$ cat config.mk
export PLATFORM = asap7
export DESIGN_NAME = req_arbiter_flat
export DESIGN_NICKNAME = d
export VERILOG_FILES = /design/src/rtl/arb_pkg.sv /design/src/rtl/req_arbiter_if.sv /design/src/rtl/arb_pick.sv /design/src/rtl/req_arbiter.sv /design/src/flat_wrapper.sv
export SDC_FILE = /design/constraint.sdc
export NUM_CORES = 1
export LEC_CHECK = 0
export CAP_MARGIN = 20
export CELL_PAD_IN_SITES_DETAIL_PLACEMENT = 2
export CELL_PAD_IN_SITES_GLOBAL_PLACEMENT = 2
export CORE_UTILIZATION = 24
export CORNER = WC
export DETAILED_ROUTE_END_ITERATION = 10
export DONT_BUFFER_PORTS = 1
export HOLD_SLACK_MARGIN = 12.0
export PLACE_DENSITY = 0.6
export SYNTH_ARGS = -nofsm -noshare
export SYNTH_HDL_FRONTEND = slang
export SYNTH_HIERARCHICAL = 1
export SYNTH_MINIMUM_KEEP_SIZE = 0
export SYNTH_SLANG_ARGS = --single-unit
$ cat constraint.sdc
# times in ps, capacitances in fF
create_clock -name clk -period 710 [get_ports clk]
set_input_delay 35.5 -clock clk [delete_from_list [all_inputs] [get_ports clk]]
set_output_delay 35.5 -clock clk [all_outputs]
set_load 1 [all_outputs]
$ cat src/rtl/arb_pkg.sv
// Shared types and default sizing for the request arbiter and its winner picker.
package arb_pkg;

   typedef enum logic {ARB_FIXED = 1'b0, ARB_RR = 1'b1} arb_mode_t;
   typedef enum logic {IDLE, BUSY} arb_state_t;

   localparam int DEF_NUM_REQ  = 4;
   localparam int DEF_MAX_HOLD = 8;

endpackage

$ cat src/rtl/req_arbiter_if.sv
// Request/grant bundle between the requesters (master side) and the arbiter (slave side).
interface req_arbiter_if import arb_pkg::*; #(
   parameter int NUM_REQ  = DEF_NUM_REQ,
   parameter int MAX_HOLD = DEF_MAX_HOLD
);

   localparam int IDW = $clog2(NUM_REQ);
   localparam int HCW = $clog2(MAX_HOLD);

   logic [NUM_REQ-1:0] req;
   logic               rr_mode;
   logic [NUM_REQ-1:0] gnt;
   logic [IDW-1:0]     gnt_id;
   logic               gnt_valid;
   logic [HCW-1:0]     hold_cnt;

   modport master (
      output req, rr_mode,
      input  gnt, gnt_id, gnt_valid, hold_cnt
   );

   modport slave (
      input  req, rr_mode,
      output gnt, gnt_id, gnt_valid, hold_cnt
   );

endinterface

$ cat src/rtl/arb_pick.sv
// Combinational winner selection: highest set index (fixed) or first set bit after last_id (round-robin).
module arb_pick import arb_pkg::*; #(
   parameter int  NUM_REQ = DEF_NUM_REQ,
   localparam int IDW     = $clog2(NUM_REQ)
) (
   input  logic [NUM_REQ-1:0] cand,
   input  arb_mode_t          mode,
   input  logic [IDW-1:0]     last_id,
   output logic               found,
   output logic [IDW-1:0]     win_id,
   output logic [NUM_REQ-1:0] win_onehot
);

   logic [IDW-1:0] idx;

   // Scans run so the last matching assignment is the winner; NUM_REQ is a power
   // of two, so truncating last_id+k to IDW bits gives the modulo wrap for free.
   always_comb begin
      found  = |cand;
      win_id = '0;
      idx    = '0;
      if (mode == ARB_FIXED) begin
         for (int i = 0; i < NUM_REQ; i++) begin
            if (cand[i]) win_id = IDW'(i);
         end
      end else begin
         for (int k = NUM_REQ; k >= 1; k--) begin
            idx = last_id + IDW'(k);
            if (cand[idx]) win_id = idx;
         end
      end
      win_onehot         = '0;
      win_onehot[win_id] = found;
   end

endmodule

$ cat src/rtl/req_arbiter.sv
// Registered NUM_REQ-way arbiter with fixed/round-robin modes, held grants and a hold timer.
module req_arbiter import arb_pkg::*; #(
   parameter int  NUM_REQ  = DEF_NUM_REQ,
   parameter int  MAX_HOLD = DEF_MAX_HOLD,
   localparam int IDW      = $clog2(NUM_REQ),
   localparam int HCW      = $clog2(MAX_HOLD)
) (
   input logic          clk,
   input logic          rst,
   req_arbiter_if.slave bus
);

   localparam logic [HCW-1:0] HOLD_MAX = HCW'(MAX_HOLD - 1);

   arb_state_t         state_q, state_d;
   logic [NUM_REQ-1:0] gnt_q, gnt_d;
   logic [IDW-1:0]     gnt_id_q, gnt_id_d;
   logic [HCW-1:0]     hold_cnt_q, hold_cnt_d;
   logic [IDW-1:0]     last_id_q, last_id_d;

   logic [NUM_REQ-1:0] owner_oh;
   logic [NUM_REQ-1:0] cand;
   logic               found;
   logic [IDW-1:0]     win_id;
   logic [NUM_REQ-1:0] win_onehot;
   logic               take_win;

   arb_pick #(.NUM_REQ(NUM_REQ)) u_pick (
      .cand       (cand),
      .mode       (arb_mode_t'(bus.rr_mode)),
      .last_id    (last_id_q),
      .found      (found),
      .win_id     (win_id),
      .win_onehot (win_onehot)
   );

   // While BUSY the current owner is masked out, so any winner is a handover target.
   always_comb begin
      owner_oh           = '0;
      owner_oh[gnt_id_q] = 1'b1;
      cand               = (state_q == IDLE) ? bus.req : (bus.req & ~owner_oh);
      state_d            = state_q;
      gnt_d              = gnt_q;
      gnt_id_d           = gnt_id_q;
      hold_cnt_d         = hold_cnt_q;
      last_id_d          = last_id_q;
      take_win           = 1'b0;
      case (state_q)
         IDLE: take_win = found;
         BUSY: begin
            if (!bus.req[gnt_id_q]) begin
               take_win = found;
               if (!found) begin
                  state_d    = IDLE;
                  gnt_d      = '0;
                  hold_cnt_d = '0;
               end
            end else if (hold_cnt_q == HOLD_MAX && found) begin
               take_win = 1'b1;
            end else if (hold_cnt_q != HOLD_MAX) begin
               hold_cnt_d = hold_cnt_q + HCW'(1);
            end
         end
         default: ;
      endcase
      if (take_win) begin
         state_d    = BUSY;
         gnt_d      = win_onehot;
         gnt_id_d   = win_id;
         last_id_d  = win_id;
         hold_cnt_d = '0;
      end
   end

   always_ff @(posedge clk) begin
      if (rst) begin
         state_q    <= IDLE;
         gnt_q      <= '0;
         gnt_id_q   <= '0;
         hold_cnt_q <= '0;
         last_id_q  <= IDW'(NUM_REQ - 1);
      end else begin
         state_q    <= state_d;
         gnt_q      <= gnt_d;
         gnt_id_q   <= gnt_id_d;
         hold_cnt_q <= hold_cnt_d;
         last_id_q  <= last_id_d;
      end
   end

   assign bus.gnt       = gnt_q;
   assign bus.gnt_id    = gnt_id_q;
   assign bus.gnt_valid = |gnt_q;
   assign bus.hold_cnt  = hold_cnt_q;

endmodule

$ cat src/flat_wrapper.sv
// flat-port wrapper written by rule: the top's interface ports become plain ports
module req_arbiter_flat import arb_pkg::*;
#(
   parameter int  NUM_REQ  = DEF_NUM_REQ,
   parameter int  MAX_HOLD = DEF_MAX_HOLD,
   localparam int IDW      = $clog2(NUM_REQ),
   localparam int HCW      = $clog2(MAX_HOLD)
)
  (clk, rst, bus_req, bus_rr_mode, bus_gnt, bus_gnt_id, bus_gnt_valid, bus_hold_cnt);
  req_arbiter_if #(.NUM_REQ(NUM_REQ), .MAX_HOLD(MAX_HOLD)) bus_i ();
  input logic clk;
  input logic rst;
  input wire logic [$bits(bus_i.req)-1:0] bus_req;
  input wire logic [$bits(bus_i.rr_mode)-1:0] bus_rr_mode;
  output wire logic [$bits(bus_i.gnt)-1:0] bus_gnt;
  output wire logic [$bits(bus_i.gnt_id)-1:0] bus_gnt_id;
  output wire logic [$bits(bus_i.gnt_valid)-1:0] bus_gnt_valid;
  output wire logic [$bits(bus_i.hold_cnt)-1:0] bus_hold_cnt;
  assign bus_i.req = bus_req;
  assign bus_i.rr_mode = bus_rr_mode;
  assign bus_gnt = bus_i.gnt;
  assign bus_gnt_id = bus_i.gnt_id;
  assign bus_gnt_valid = bus_i.gnt_valid;
  assign bus_hold_cnt = bus_i.hold_cnt;
  req_arbiter #(.NUM_REQ(NUM_REQ), .MAX_HOLD(MAX_HOLD)) u_core (.clk(clk), .rst(rst), .bus(bus_i));
endmodule
Yosys cells after proc, flatten, opt, wreduce, memory -nomap -nowiden:

Index checks and enable logic that the tools add are counted.

* register bits: 12
* input port bits: 7
* logic and storage cells: 75

* add/subtract/negate cells: 4
* $lt $le $gt $ge: 8
* equal/unequal tests: 7
* mux-type cells: 38
* bitwise operators: 4
* reductions and logical operators: 9

Operators with widths (number)
* 2-to-1 mux 4 bit: 5
* less-than comparator 2 x 3 -> 1 bit, second input constant: 6
* 2-to-1 mux 1 bit: 14
* 2-to-1 mux 2 bit: 7
* 2-to-1 mux 3 bit: 4
* binary-select mux 1 bit (select 2 bit): 5
* bitwise AND 4 bit: 2
* != test 2 bit, second input constant: 4
* OR reduction 4 bit: 2
* adder 2 bit, second input constant: 2
* demux 1 bit (select 2 bit): 2
* >= comparator 2 x 1 -> 1 bit, second input constant: 2
* NOT 4 bit: 1
* AND reduction 4 bit: 1
* adder 3 x 1 -> 3 bit, second input constant: 1
* equality test 3 bit, second input constant: 1
* logical AND 1 bit: 3
* != test 3 bit, second input constant: 1
* AND reduction 3 bit: 1
* adder 2 x 1 -> 2 bit, second input constant: 1
* != test 2 x 1 -> 1 bit, second input constant: 1
* case mux 1 bit (2 select lines): 1
* nonzero test 2 bit: 1
* OR reduction 2 bit: 1
* NOT 1 bit: 1

Logic depth before layout (Yosys ltp):

* word-level depth: 20
* mapped depth: 10
* mapped depth without buffers: 10

By module:

The synthesis kept the hierarchy.

Modules (own cells, without submodules)
* req_arbiter: instances 1, cells each 79, area an instance 9.710 um^2
* arb_pick: instances 1, cells each 27, area an instance 2.362 um^2

Worst setup path before layout:

OpenSTA, ideal clock, no wires.

* kind: register to register
* start point: reg u_core.state_q
* end point: reg u_core.last_id_q[0]
* library setup time: 28.2 ps
* arrival time: 533.3 ps
* required time: 681.8 ps
* path slack: 148.5 ps
* stages on the path, launching flop included: 10
* cells stage by stage: DFFHQNx1 > INVx3 > NAND2x1 > OA21x2 > OR4x1 > AND2x2 > OA211x2 > AOI211x1 > OR2x2 > AO21x2

* elaborated cells on any way between the ends: 23
* those cells by class: mux (20); bitwise (1); reduce/logical (2)

RTL lines
* start, declared: line req_arbiter.sv:15 `arb_state_t state_q, state_d;`
* start signal, assigned: line req_arbiter.sv:83 `state_q <= state_d;`
* 2-to-1 mux 4 bit (*): line req_arbiter.sv:41 `cand = (state_q == IDLE) ? bus.req : (bus.req & ~owner_oh);`
* via u_core.cand[0]: line req_arbiter.sv:22 `logic [NUM_REQ-1:0] cand;`
* OR reduction 4 bit (*): line arb_pick.sv:19 `found = |cand;`
* via u_core.found: line req_arbiter.sv:23 `logic found;`
* logical AND 1 bit: line req_arbiter.sv:58 `end else if (hold_cnt_q == HOLD_MAX && found) begin`
* 2-to-1 mux 1 bit: line req_arbiter.sv:58
* 2-to-1 mux 1 bit: line req_arbiter.sv:51 `if (!bus.req[gnt_id_q]) begin`
* case mux 1 bit (2 select lines) (*): line req_arbiter.sv:48 `case (state_q)`
* end signal, assigned: line req_arbiter.sv:81 `last_id_q <= IDW'(NUM_REQ - 1);`
* end signal, assigned: line req_arbiter.sv:87 `last_id_q <= last_id_d;`
* end, declared: line req_arbiter.sv:19 `logic [IDW-1:0] last_id_q, last_id_d;`

The timed path passes the listed nets; every way through them passes the cells marked *. The select of a mux whose other input is x is not followed.
A chain may end at the register's enable or synchronous reset.

Worst setup path after layout:

* start point: reg u_core.state_q
* end point: reg u_core.gnt_q[0], in the netlist u_core/bus.gnt[0]

* elaborated cells on any way between the ends: 34
* those cells by class: order compare (2); eq/ne (2); mux (23); bitwise (2); reduce/logical (5)

RTL lines
* 2-to-1 mux 4 bit (*): line req_arbiter.sv:41
* via u_core.cand[0]: line req_arbiter.sv:22
* OR reduction 4 bit (*): line arb_pick.sv:19
* via u_core.found: line req_arbiter.sv:23
* logical AND 1 bit: line req_arbiter.sv:58
* 2-to-1 mux 1 bit: line req_arbiter.sv:58
* 2-to-1 mux 1 bit: line req_arbiter.sv:51
* case mux 1 bit (2 select lines): line req_arbiter.sv:48
* != test 2 bit (no source line), or another cell as far along
* AND reduction 3 bit (no source line)
* end signal, assigned: line req_arbiter.sv:84 `gnt_q <= gnt_d;`
* end, declared: line req_arbiter.sv:16 `logic [NUM_REQ-1:0] gnt_q, gnt_d;`

Marked as above.

==> impl_summary.md <==
Finish
The repair_antennas step left the layout with diodes totalling 0. The final cell utilization of the core is 28.9%. Of the cells placed in the final design, the portion with a size suffix greater than 1 is 38.5%. The number of non-filler instances in the completed layout is 159. The net count of the finished layout is 117. Compared with the post-synthesis result, the final layout area differs by 13.3%.

Synth
Summing the areas of all xor and xnor instances in the mapped netlist gives 0% of the synthesized area. The cell taking the most area after synthesis is DFFHQNx1_ASAP7_75t_R. The basic-gate share of the synthesized area counting and, or, nand and nor cells is 27.7%. Summing the areas of all fa, ha and maj instances in the mapped netlist gives 0% of the synthesized area. After synthesis, flip-flops and latches occupy 29.0% of the total area. The share of the synthesized area in the top cell type is 29.0%. In the synthesized netlist the async set-or-reset flop fraction comes to 0%. The dominant register cell in the synthesized netlist is DFFHQNx1_ASAP7_75t_R. The number of warnings printed during yosys synthesis is 34. Summing the areas of all compound-gate instances in the mapped netlist gives 32.5% of the synthesized area. Counting flops and latches in the post-synthesis netlist gives 12.

The post-synthesis average cell area is 0.114 um2. The number of distinct standard cells referenced by the synthesized netlist is 24. The instance count of the mapped netlist is 106.

In the post-synthesis netlist, the biggest area contributors are DFFHQNx1_ASAP7_75t_R (29%), OA21x2_ASAP7_75t_R (8.5%), INVx1_ASAP7_75t_R (6.2%). The dominant combinational cell family by area after synthesis is compound AO/OA/AOI/OAI gates. After synthesis the cells add up to 12.1 um2. The net count after synthesis is 113.

GRT
After global routing the overflow that remains totals 0. Entering global routing, the biggest net connects 11 pins. Across every metal layer, demand over resource in global routing totals 4.22%. The via count of the first global-routing pass is 931.

The first-pass GRT wire length is 430 um.

Worst setup path
The critical path's largest stage delay is 117 ps. For the worst setup path, the data required time is 768 ps. Counting buffers and inverters, the worst setup path is 9 cells deep. The critical path is of the reg2reg type. The family with the most delay on the worst path is compound AO/OA/AOI/OAI gates. For the worst flop-to-flop path, the logic depth is 9. Of all nets on the critical path, the largest fanout is 7. The number of buffers and inverters on the critical path is 1. The slowest cell on the critical path is DFFHQNx1_ASAP7_75t_R. The launching element type of the critical path is a register.

Data on the critical path arrives at its endpoint at 672 ps. The startpoint of the worst register-to-register path is u_core/state_q. Following the worst setup path forward leads to its endpoint at u_core/bus.gnt[0]. Traced cell by cell, the critical path runs through INVx3 -> NAND2x1 -> OA21x2 -> OR4x1 -> AND2x2 -> OA211x2 -> AOI211x1 -> NOR2x1 -> AO22x2. The worst reg2reg path endpoint is u_core/bus.gnt[0].

The worst register-to-register path has a setup slack of 97 ps. The nature of the critical path endpoint is a register. In this run the worst setup path begins at u_core/state_q.

Clock network
The clock passes through at most 2 buffers. After clock tree synthesis, the repair step resized 0 gates. For this design, the sink count on the clock tree is 12. CTS placed an instance of BUFx2_ASAP7_75t_R at the clock tree root. The number of clock buffers added by TritonCTS is 3.

TritonCTS built the clock tree. For the worst-skew pair, the clock arrives at the later sink with an insertion delay of 61 ps. The clock-pin slew on the worst setup and hold paths is 36 ps. The maximum level of the CTS H-tree is 1.

After clock tree synthesis, the setup repair step added 0 buffers.

Timing
Setup repair after global routing left no endpoint under its margin. In the post-route analysis, the smallest setup slack over all paths is 96.7 ps. The worst-case clock skew is 4.33 ps. The final period utilization is 86.4%. The slew at the pin closest to its max-slew limit is 148 ps. For the final routed database, the setup TNS stands at 0 ps.

The final setup violation count is 0. The number of pins exceeding their max-slew limit in the final report is 0. Static timing analysis puts the maximum clock frequency at 1.63 GHz.

The smallest clock period supported by the final layout is computed as 613 ps. The hold violation count in the final report is 0. The worst relative slew slack is 53.9%.

Detailed routing
The routed design has 256 um of wire. The detail route stage leaves a number of antenna-violating nets equal to 0. The average wire length per cell after detail routing is 1.61 um.

The number of remaining DRC errors is 0. The number of iterations in the first detailed-routing pass is 2. The routed via count divided by cell count is 5.45. The detailed router's first-iteration violation count is 1.

Summing over every cut layer, the via total after detailed routing is 866.

Floorplan
17 I/O pins were placed. The overall die area is 82.7 um2. After floorplanning, the core was divided into 25 placement rows. The die is 9.09 um tall. The area of the core is 47.4 um2. For this configuration, the core starts out at a cell density of 25.5%. The die is 9.09 um wide.

Pwr
The internal power is 33.7 uW. The worst-case IR drop observed on VDD is 0.000524 V. Summed over all nets, the switching power comes to 18.1 uW. The completed layout was analyzed and its total power is 52.0 uW. The ratio of total power to cell area is 3800 nW/um2. Of the total power, combinational logic draws 38.0%. The clock share of power is 20.6%.

The leakage power of the design is 139 nW. Per report_power, the sequential group accounts for 41.4% of the total. The switching part of the total power is 34.8%.

Worst hold path
The source of the worst hold timing path is rst. The min-delay analysis places its worst path in the category in2reg.

Run
The reported max-cap violation count is 0.

Status
The run finished with clean final reports.

Placement
In this run, placement finished with an instance count of 154. After legalization and detailed placement, the total HPWL measured 212 um. The count of buffers added on input and output ports is 0. At the placement stage, the worst setup path has a slack of 94.0 ps. Routability-driven placement finished with a final weighted congestion of 0.475.
==> metrics by stage <==
step	hold slack (ps)	instance area [um2]
6_report	18.2	13.7
5_1_grt	15.2	13.7
4_1_cts	15.5	13.7
3_5_place_dp	32.3	13.3
3_3_place_gp	32.1	13.3
2_1_floorplan	69.5	12.1
==> synth_stat cells (5+ instances only) <==
cell type,n
OA211x2_ASAP7_75t_R,5
NAND2x1_ASAP7_75t_R,6
AOI21x1_ASAP7_75t_R,5
INVx1_ASAP7_75t_R,17
AND2x2_ASAP7_75t_R,5
DFFHQNx1_ASAP7_75t_R,12
OA21x2_ASAP7_75t_R,10
OR3x1_ASAP7_75t_R,6
NOR2x1_ASAP7_75t_R,6
==> how the worst min path moves through the flow <==
| stage | to | slack, ps | cells past startpoint |
|---|---|---|---|
| global route | u_core/state_q | 15 | 2 |
| global placement | u_core/bus.hold_cnt[0] | 32 | 1 |
| detailed placement | u_core/bus.hold_cnt[0] | 32 | 1 |
| floorplan | u_core/bus.hold_cnt[0] | 69 | 2 |
| CTS | u_core/state_q | 16 | 2 |
| finish | u_core/state_q | 18 | 2 |
==> cell usage in the layout (no fill, tap or decap), types with 4 or more instances in the layout <==
cell / count
INVx2_ASAP7_75t_R: 4
OR3x1_ASAP7_75t_R: 6
AOI21x1_ASAP7_75t_R: 5
OA21x2_ASAP7_75t_R: 10
AO22x2_ASAP7_75t_R: 4
AND2x2_ASAP7_75t_R: 5
DFFHQNx1_ASAP7_75t_R: 12
AO21x1_ASAP7_75t_R: 4
NAND2x1_ASAP7_75t_R: 6
OR2x2_ASAP7_75t_R: 4
INVx1_ASAP7_75t_R: 17
OA211x2_ASAP7_75t_R: 5
NOR2x1_ASAP7_75t_R: 6
BUFx2_ASAP7_75t_R: 4
==> power groups by stage <==
stage	clock network, mW	logic [mW]	registers, mW
3_5_place_dp	0	0.0197	0.0221
5_1_grt	0.0117	0.0210	0.0217
3_3_place_gp	0	0.0194	0.0221
2_1_floorplan	0	0.0193	0.0211
6_report	0.0107	0.0197	0.0215
4_1_cts	0.0111	0.0201	0.0215
==> sequential cells by signal, summed over array words and instances (netlist names) <==
register and flops:
u_core/bus.gnt 4, u_core/last_id_q 2, u_core/bus.gnt_id 2, u_core/bus.hold_cnt 3, u_core/state_q 1
==> routing by layer <==
| metal | share of wire, % | wire length, um | track usage (%) |
|---|---|---|---|
| M2 | 41 | 106 | 8.50 |
| M3 | 46 | 117 | 8.41 |
| M4 | 7.8 | 20 | 2.28 |
| M5 | 4.3 | 11 | 1.30 |
| M6 | 0 | 0 | 0 |
| M7 | 0 | 0 | 0 |
==> cell families after synthesis <==
| kind of cell | after synthesis |
|---|---|
| AND/OR/NAND/NOR | 36 |
| buffers and inverters | 24 |
| flip-flops | 12 |
| AO/OA/AOI/OAI | 34 |
==> layout make-up <==
class                   count  area [um2]
clock buffers               4       0.335
fillers                   292        33.7
inverters                  22        1.05
multi-input cells          70        7.26
flip-flops and latches     12        3.50
well taps                  50        1.46
repair buffers              1      0.0729
==> what timing repair did <==
action                                 CTS  global route
setup endpoints to repair                0             0
hold buffers                             1             0
endpoints found under the hold margin   12             0
(Power assumes the default switching activity.)
